===== config.mk =====
export PLATFORM = asap7
export DESIGN_NAME = uart_tx_arbiter
export DESIGN_NICKNAME = d
export VERILOG_FILES = /design/src/rtl/uart_tx_arbiter.sv
export SDC_FILE = /design/constraint.sdc
export NUM_CORES = 1
export LEC_CHECK = 0
export BUFFER_PORTS_ARGS = -buffer_cell BUFx2_ASAP7_75t_R
export CAP_MARGIN = 20
export CORE_UTILIZATION = 25
export CORNER = BC
export CTS_CLUSTER_DIAMETER = 8
export DETAILED_ROUTE_END_ITERATION = 10
export GPL_ROUTABILITY_DRIVEN = 0
export GPL_TIMING_DRIVEN = 0
export PLACE_DENSITY = 0.47
export SETUP_SLACK_MARGIN = 30.0
export SLEW_MARGIN = 25
export SYNTH_ARGS = -nofsm -noshare
export SYNTH_HDL_FRONTEND = slang
export SYNTH_SLANG_ARGS = --single-unit

===== constraint.sdc =====
# times in ps, capacitances in fF
create_clock -name i_clk -period 410 [get_ports i_clk]
set_input_delay 61.5 -clock i_clk [delete_from_list [all_inputs] [get_ports i_clk]]
set_output_delay 61.5 -clock i_clk [all_outputs]
set_load 2 [all_outputs]

===== src/rtl/uart_tx_arbiter.sv =====
// ----------------------------------------------------------------------------
// uart_tx_arbiter
//
// Round-robin arbiter sharing one uart_tx between NUM_REQ requesters in the
// core clock domain. A granted requester's character is latched onto tx_data,
// tx_wr is held high for WR_PULSE core cycles so the slower, divided uart_tx
// clock is sure to see it, and acceptance is confirmed by tx_buffempty
// falling. The winner gets a one-cycle ack; a transfer that is never accepted
// within ACK_TIMEOUT cycles raises a sticky timeout flag instead.
//
// Ports:
//   i_clk            core clock
//   i_rst            synchronous active-high reset
//   i_en             1 = new grants allowed; 0 = finish current transfer, hold
//   i_req            level request per requester
//   i_req_data       requester i character at [i*DATA_W +: DATA_W]
//   o_ack            one-cycle pulse, requester's character accepted
//   o_tx_data        character to uart_tx
//   o_tx_wr          write strobe to uart_tx
//   i_tx_buffempty   uart_tx buffer-empty status
//   o_busy           1 while a transfer is in progress
//   o_cur_src        requester being served or last served
//   o_timeout_err    sticky acceptance-timeout flag
//   o_err_src        requester of the most recent timeout
//   i_err_clr        clears o_timeout_err (a same-cycle timeout wins)
// ----------------------------------------------------------------------------
module uart_tx_arbiter #(
    parameter int unsigned NUM_REQ     = 4,
    parameter int unsigned DATA_W      = 9,
    parameter int unsigned WR_PULSE    = 4,
    parameter int unsigned ACK_TIMEOUT = 64,
    parameter int unsigned SRC_W       = $clog2(NUM_REQ)
) (
    input  logic                      i_clk,
    input  logic                      i_rst,
    input  logic                      i_en,
    input  logic [NUM_REQ-1:0]        i_req,
    input  logic [NUM_REQ*DATA_W-1:0] i_req_data,
    output logic [NUM_REQ-1:0]        o_ack,
    output logic [DATA_W-1:0]         o_tx_data,
    output logic                      o_tx_wr,
    input  logic                      i_tx_buffempty,
    output logic                      o_busy,
    output logic [SRC_W-1:0]          o_cur_src,
    output logic                      o_timeout_err,
    output logic [SRC_W-1:0]          o_err_src,
    input  logic                      i_err_clr
);

    // One counter serves both the write pulse and the acceptance timeout.
    localparam int unsigned CNT_MAX = (WR_PULSE > ACK_TIMEOUT) ? WR_PULSE : ACK_TIMEOUT;
    localparam int unsigned CNT_W   = $clog2(CNT_MAX + 1);

    typedef enum logic [1:0] {
        S_IDLE        = 2'd0,
        S_WRITE       = 2'd1,
        S_WAIT_ACCEPT = 2'd2
    } state_t;

    state_t              r_state;
    logic [SRC_W-1:0]    r_ptr;
    logic [CNT_W-1:0]    r_cnt;
    logic [NUM_REQ-1:0]  r_ack;
    logic [DATA_W-1:0]   r_tx_data;
    logic                r_tx_wr;
    logic                r_busy;
    logic [SRC_W-1:0]    r_cur_src;
    logic                r_timeout_err;
    logic [SRC_W-1:0]    r_err_src;

    logic [DATA_W-1:0]   w_req_data [NUM_REQ];
    logic [SRC_W-1:0]    w_sel;
    logic                w_any;
    int unsigned         w_idx;
    logic [SRC_W-1:0]    w_ptr_next;

    // Split the flat data bus into one character per requester.
    for (genvar g = 0; g < NUM_REQ; g++) begin : g_unpack
        assign w_req_data[g] = i_req_data[g*DATA_W +: DATA_W];
    end

    // Round-robin pick: first set request starting at r_ptr, wrapping.
    always_comb begin
        w_sel = r_ptr;
        w_any = 1'b0;
        w_idx = 0;
        for (int unsigned i = 0; i < NUM_REQ; i++) begin
            w_idx = 32'(r_ptr) + i;
            if (w_idx >= NUM_REQ) begin
                w_idx = w_idx - NUM_REQ;
            end
            if (!w_any && i_req[w_idx]) begin
                w_any = 1'b1;
                w_sel = SRC_W'(w_idx);
            end
        end
    end

    // Pointer moves just past the requester that finished (ack or timeout).
    assign w_ptr_next = (r_cur_src == SRC_W'(NUM_REQ - 1)) ? '0 : r_cur_src + SRC_W'(1);

    // Arbitration / transfer state machine with registered outputs.
    always_ff @(posedge i_clk) begin
        if (i_rst) begin
            r_state       <= S_IDLE;
            r_ptr         <= '0;
            r_cnt         <= '0;
            r_ack         <= '0;
            r_tx_data     <= '0;
            r_tx_wr       <= 1'b0;
            r_busy        <= 1'b0;
            r_cur_src     <= '0;
            r_timeout_err <= 1'b0;
            r_err_src     <= '0;
        end else begin
            r_ack <= '0;
            // A timeout raised below in the same cycle overrides this clear.
            if (i_err_clr) begin
                r_timeout_err <= 1'b0;
            end

            case (r_state)
                S_IDLE: begin
                    // uart_tx must be ready before a new character is offered.
                    if (i_en && i_tx_buffempty && w_any) begin
                        r_cur_src <= w_sel;
                        r_tx_data <= w_req_data[w_sel];
                        r_tx_wr   <= 1'b1;
                        r_cnt     <= '0;
                        r_busy    <= 1'b1;
                        r_state   <= S_WRITE;
                    end
                end

                S_WRITE: begin
                    // tx_wr was raised on the grant edge; drop it after WR_PULSE cycles.
                    if (r_cnt == CNT_W'(WR_PULSE - 1)) begin
                        r_tx_wr <= 1'b0;
                        r_cnt   <= '0;
                        r_state <= S_WAIT_ACCEPT;
                    end else begin
                        r_cnt <= r_cnt + CNT_W'(1);
                    end
                end

                S_WAIT_ACCEPT: begin
                    if (!i_tx_buffempty) begin
                        r_ack   <= NUM_REQ'(1) << r_cur_src;
                        r_ptr   <= w_ptr_next;
                        r_busy  <= 1'b0;
                        r_state <= S_IDLE;
                    end else if (r_cnt == CNT_W'(ACK_TIMEOUT)) begin
                        r_timeout_err <= 1'b1;
                        r_err_src     <= r_cur_src;
                        r_ptr         <= w_ptr_next;
                        r_busy        <= 1'b0;
                        r_state       <= S_IDLE;
                    end else begin
                        r_cnt <= r_cnt + CNT_W'(1);
                    end
                end

                default: begin
                    r_tx_wr <= 1'b0;
                    r_busy  <= 1'b0;
                    r_state <= S_IDLE;
                end
            endcase
        end
    end

    assign o_ack         = r_ack;
    assign o_tx_data     = r_tx_data;
    assign o_tx_wr       = r_tx_wr;
    assign o_busy        = r_busy;
    assign o_cur_src     = r_cur_src;
    assign o_timeout_err = r_timeout_err;
    assign o_err_src     = r_err_src;

endmodule


==> results.sh, run 1 <==
export IMPL_cts_root_buf="BUFx4"
export IMPL_syn_num_nets=297
export IMPL_final_common_cell="BUFx2"
export IMPL_n_antenna_cell=0
export IMPL_ios=65
export IMPL_drt_total_wl_um=734
export IMPL_cts_max_path_buffers=2
export IMPL_slew_viol_final=0
export IMPL_synthAdderAreaFrac=0
export IMPL_dr_pass1_iters=4
export IMPL_cp_arrival_ps=265
export IMPL_power_density_nw_per_um2=7180
export IMPL_synth_compound_area_frac=0.344
export IMPL_drcViolationCount=0
export IMPL_drt_iter0_drc=79
export IMPL_synth_simple_gate_area_frac=0.256
export IMPL_relSlewSlack=0.744
export IMPL_grt_pass1_vias=2515
export IMPL_fin_skew_ps=2.37
export IMPL_ys_seq_elements=31
export IMPL_via_count=2539
export IMPL_syn_inst=252
export IMPL_fin_crit_ps=226
export IMPL_clk_latency_ps=41
export IMPL_dieWidth_um=13.1
export IMPL_fp_dieH_um=13.1
export IMPL_p_total_w=0.000277
export IMPL_nets=365
export IMPL_p_leak_nw=24.5
export IMPL_postCtsHoldBufs=0
export IMPL_portBuffers=61
export IMPL_synthToLayoutAreaGrowth_pct=25.0
export IMPL_syn_cell_area_um2=30.9
export IMPL_rrSetupSlack_ps=184
export IMPL_gr_usage_all_layers=0.0521
export IMPL_cts_made_buffers=5
export IMPL_worst_ep_required_time_ps=449
export IMPL_h_tree_depth=2
export IMPL_placement_rows=40
export IMPL_wl_per_cell_um=1.83
export IMPL_synth_area_per_cell_um2=0.123
export IMPL_vias_per_cell=6.33
export IMPL_post_cts_resized=0
export IMPL_timing_setup_tns_ps=0
export IMPL_layout_common_cells="68 x BUFx2, 32 x INVx1, 31 x DFFHQNx1, 28 x OA211x2, 25 x AND2x2"
export IMPL_fmax_mhz=4430
export IMPL_drive_above_1_share=0.526
export IMPL_worst_pin_slew_ps=81.9
export IMPL_hold_path_class="primary input to flop"
export IMPL_worst_setup_path_type="flop to flop"
export IMPL_postCtsSetupBuffers=0
export IMPL_outcome="finished, final reports clean"
export IMPL_timing_final_crit_share=0.551
export IMPL_cts_tree="done"
export IMPL_cp_max_fo=10
export IMPL_cts_sinks=31
export IMPL_grt_pass1_wl_um=1180
export IMPL_grt_max_degree=11
export IMPL_ys_warn_count=1
export IMPL_grt_overflow=0
export IMPL_setup_viol=0
export IMPL_synth_xor_area_share=0.0156
export IMPL_rsz0062_at_grt="false"
export IMPL_yosysSeqAreaShare=0.293
export IMPL_dieArea_um2=172
export IMPL_path_clk_slew_ps=16
export IMPL_start_util=0.258
export IMPL_antenna_left=0
export IMPL_crit_path_end_kind="flop"
export IMPL_drv_cap=0
export IMPL_hpwl_um=590
export IMPL_placeableCoreArea_um2=120
export IMPL_fillers=627
export IMPL_synth_comb_area_leader="compound AO/OA/AOI/OAI gates"
export IMPL_start_kind="flop"
export IMPL_hold_viol=0
export IMPL_ys_types=35
export IMPL_ir_drop_mv=2.51
-- flip-flops by register name, indices dropped and copies added, names as in the netlist --
signal         count
o_busy             1
o_ack              4
o_timeout_err      1
o_tx_wr            1
o_cur_src          2
o_tx_data          9
o_err_src          2
r_cnt              7
r_state            2
r_ptr              2
-- area by class of cell --
class	count	area, um2	area share
Multi-Input combinational cell	174	19.0	0.492
Clock inverter	1	0.0729	0.00189
Inverter	33	1.46	0.0378
Buffer	14	1.39	0.0359
Tap cell	80	2.33	0.0604
Sequential cell	31	9.04	0.234
Clock buffer	7	0.860	0.0223
Timing Repair Buffer	61	4.45	0.115
-- path summary, 6_finish.rpt --
kind / start / endpoint / depth (start not counted)
hold / removal: i_rst / o_timeout_err$_SDFF_PP0_ / 2
setup / recovery: r_ptr[1]$_SDFFE_PP0P_ / o_tx_data[2]$_SDFFE_PP0P_ / 6
hold reg to reg: o_cur_src[1]$_SDFFE_PP0P_ / o_ack[3]$_SDFF_PP0_ / 1
setup reg to reg: r_ptr[1]$_SDFFE_PP0P_ / o_tx_data[2]$_SDFFE_PP0P_ / 6
-- synthesized netlist by cell type --
master | instances | area [um2]
XOR2x2 | 3 | 0.481
BUFx6f | 4 | 0.583
DFFHQNx1 | 31 | 9.04
OA21x2 | 13 | 1.33
OR3x1 | 4 | 0.350
BUFx4f | 1 | 0.117
NAND3x1 | 1 | 0.160
NAND2x1 | 10 | 0.875
OA31x2 | 1 | 0.219
NOR2x1 | 9 | 0.787
AO221x1 | 9 | 1.31
AND3x1 | 16 | 1.40
OR2x2 | 3 | 0.262
OR4x2 | 1 | 0.117
BUFx3 | 2 | 0.175
INVx2 | 1 | 0.0583
AO221x2 | 9 | 1.44
NOR3x1 | 2 | 0.321
AND5x1 | 2 | 0.233
NAND2x2 | 1 | 0.146
AND4x1 | 5 | 0.510
OR5x1 | 1 | 0.117
OR3x4 | 1 | 0.131
AOI211x1 | 1 | 0.175
AO21x1 | 12 | 1.05
AOI21x1 | 3 | 0.350
AO32x1 | 1 | 0.117
AOI221x1 | 2 | 0.408
AND2x2 | 25 | 2.19
BUFx2 | 7 | 0.510
OAI21x1 | 6 | 0.700
OA211x2 | 28 | 3.27
INVx1 | 32 | 1.40
AO22x1 | 2 | 0.262
OR4x1 | 3 | 0.306
-- logic make-up (layout without fill, tap and decap cells) --
family                    Yosys count  in the layout
AOI/OAI and AO/OA                  87             87
and+or+nand+nor                    84             84
buffers and inverters              47            116
DFF                                31             31
xor gates and xnor gates            3              3
-- where the power goes --
group	switching (W)	internal, W
Sequential	0.00000237	0.000119
Combinational	0.0000285	0.0000324
Clock	0.0000421	0.0000526
Total	0.0000730	0.000204
-- worst max-delay path: stages, from the launching register on --
cell and delay (ps):
DFFHQNx1 54, INVx2 24, AOI221x1 41, BUFx2 37
OA211x2 25, OA21x2 17, AO221x2 24
-- routing by layer --
metal,track usage,wire [um]
M7,0,0
M6,0,0
M5,0.0289,51
M4,0.0145,36
M3,0.0957,334
M2,0.117,311
-- per-stage QoR --
stage / utilization / cells / cell area [um2] / setup slack [ps] / hold slack (ps)
finish: 0.323 / 401 / 38.6 / 184 / 35.7
CTS: 0.323 / 401 / 38.6 / 184 / 34.8
detailed placement: 0.315 / 393 / 37.7 / 164 / 47.1
global route: 0.323 / 401 / 38.6 / 176 / 35.5
global placement: 0.315 / 393 / 37.7 / 165 / 47.2
floorplan: - / 252 / 30.9 / 182 / 44.0
Note: power is estimated with default switching activity, not from simulation.
==> run 2, diff against run 1 <==
PLACE_DENSITY = 0.48   (was 0.47)
clock period = 200 ps   (was 410 ps; I/O delays follow)
==> results.sh, run 2 (synthesis gave the netlist of run 1 again) <==
export IMPL_grt_pass1_wl_um=1210
export IMPL_relSlewSlack=0.815
export IMPL_largest_reg_flops=9
export IMPL_grt_max_degree=11
export IMPL_p_total_w=0.000577
export IMPL_wl_per_cell_um=1.84
export IMPL_crit_slowest_cell="DFFHQNx2"
export IMPL_hold_start="i_rst"
export IMPL_n_antenna_cell=0
export IMPL_via_count=2749
export IMPL_drv_cap=0
export IMPL_drive_above_1_share=0.592
export IMPL_cts_tree="done"
export IMPL_critPathTopFamily="compound AO/OA/AOI/OAI gates"
export IMPL_path_buf_inv=1
export IMPL_clk_latency_ps=42
export IMPL_crit_chain="OR3x4, OA211x2, OA211x2, BUFx3, OA21x2, AO221x2"
export IMPL_portBuffers=61
export IMPL_dieWidth_um=13.1
export IMPL_setup_viol=0
export IMPL_worst_path_most_repeated_cell="OA211x2"
export IMPL_slew_viol_final=0
export IMPL_timing_final_crit_share=0.953
export IMPL_grt_pass1_vias=2613
export IMPL_timing_setup_tns_ps=0
export IMPL_worst_ep_required_time_ps=240
export IMPL_path_clk_slew_ps=17
export IMPL_hold_viol=0
export IMPL_cts_sinks=31
export IMPL_cts_root_buf="BUFx4"
export IMPL_antenna_left=0
export IMPL_crit_path_end_kind="flop"
export IMPL_hpwl_um=589
export IMPL_start_kind="flop"
export IMPL_fin_crit_ps=191
export IMPL_drt_total_wl_um=787
export IMPL_placed_cells=393
export IMPL_ios=65
export IMPL_hold_path_class="primary input to flop"
export IMPL_power_density_nw_per_um2=13800
export IMPL_worst_setup_path_type="flop to flop"
export IMPL_synthToLayoutAreaGrowth_pct=35.5
export IMPL_cts_made_buffers=5
export IMPL_wl_m2_um=328
export IMPL_worst_pin_slew_ps=59.3
export IMPL_cp_max_fo=4
export IMPL_startpoint="r_ptr[1]$_SDFFE_PP0P_"
export IMPL_dr_pass1_iters=2
export IMPL_start_util=0.258
export IMPL_r2r_start="r_ptr[1]$_SDFFE_PP0P_"
export IMPL_placeableCoreArea_um2=120
export IMPL_highest_layer="M5"
export IMPL_fp_dieH_um=13.1
export IMPL_p_leak_nw=29.5
export IMPL_wl_m4_um=39
export IMPL_nets=392
export IMPL_outcome="finished, final reports clean"
export IMPL_cts_max_path_buffers=2
export IMPL_drt_iter0_drc=60
export IMPL_cp_arrival_ps=231
export IMPL_ir_drop_mv=4.83
export IMPL_gr_usage_all_layers=0.0541
export IMPL_grt_overflow=0
export IMPL_fillers=659
export IMPL_instances_no_fill=428
export IMPL_fin_skew_ps=2.67
export IMPL_crit_path_max_incr_delay_ps=48
export IMPL_final_common_cell="BUFx2"
export IMPL_drcViolationCount=0
export IMPL_vias_per_cell=6.42
export IMPL_h_tree_depth=2
export IMPL_dieArea_um2=172
export IMPL_m3_length_um=363
export IMPL_placement_rows=40
export IMPL_fmax_mhz=5250
export IMPL_rsz0062_at_grt="true"
export IMPL_layout_common_cells="67 x BUFx2, 30 x INVx1, 28 x OA211x2, 28 x DFFHQNx1, 25 x AND2x2"
-- run 2: through the flow --
| step | util | hold WS, ps | area [um2] | setup slack, ps |
|---|---|---|---|---|
| 3_5_place_dp | 0.319 | 47.3 | 38.1 | -18.6 |
| 3_3_place_gp | 0.319 | 47.4 | 38.1 | -16.3 |
| 4_1_cts | 0.345 | 4.54 | 41.2 | 9.51 |
| 6_report | 0.350 | 5.20 | 41.9 | 9.39 |
| 5_1_grt | 0.350 | 4.42 | 41.9 | 6.53 |
| 2_1_floorplan | - | 37.5 | 31.3 | 1.41 |
-- run 2: path summary, 6_finish.rpt --
kind / end / slack (ps) / cells past startpoint
setup / recovery: o_tx_data[1]$_SDFFE_PP0P_ / 9 / 6
hold / removal: o_tx_wr$_SDFFE_PP0P_ / 5 / 2
setup reg to reg: o_tx_data[1]$_SDFFE_PP0P_ / 9 / 6
hold reg to reg: o_ack[3]$_SDFF_PP0_ / 47 / 1
-- run 2: where the power goes --
part           leakage, nW  switching, W  internal [W]
logic                 23.6     0.0000619     0.0000710
clock network        0.745     0.0000869      0.000108
registers             5.22    0.00000439      0.000245
-- run 2: final cells by class --
cell class	count	area, um2	share of cell area
repair buffers	87	6.98	0.167
multi-input cells	175	19.5	0.465
inverters	33	1.56	0.0373
flip-flops and latches	31	9.08	0.217
well taps	80	2.33	0.0557
clock inverters	1	0.0729	0.00174
plain buffers	14	1.52	0.0362
clock buffers	7	0.860	0.0205
-- run 2: metal layers --
metal	vias up	global-route usage
M1	1112	-
M2	1440	0.119
M3	138	0.0999
M4	59	0.0163
M5	0	0.0312
M6	0	0
M7	-	0
-- run 2: timing repair --
| action | CTS | global route |
|---|---|---|
| resized for setup | 7 | 6 |
| pin swaps | 4 | 4 |
| setup buffers | 18 | 5 |
| setup endpoints to repair | 22 | 19 |
| gates cloned | 3 | 1 |
| hold buffers | 0 | 0 |
-- run 2: worst register-to-register path: cells and delay by family (launching register included) --
family	cells	stage delay [ps]
AOI/OAI and AO/OA	4	90
and+or+nand+nor	1	35
DFF	1	48
buffers and inverters	1	17
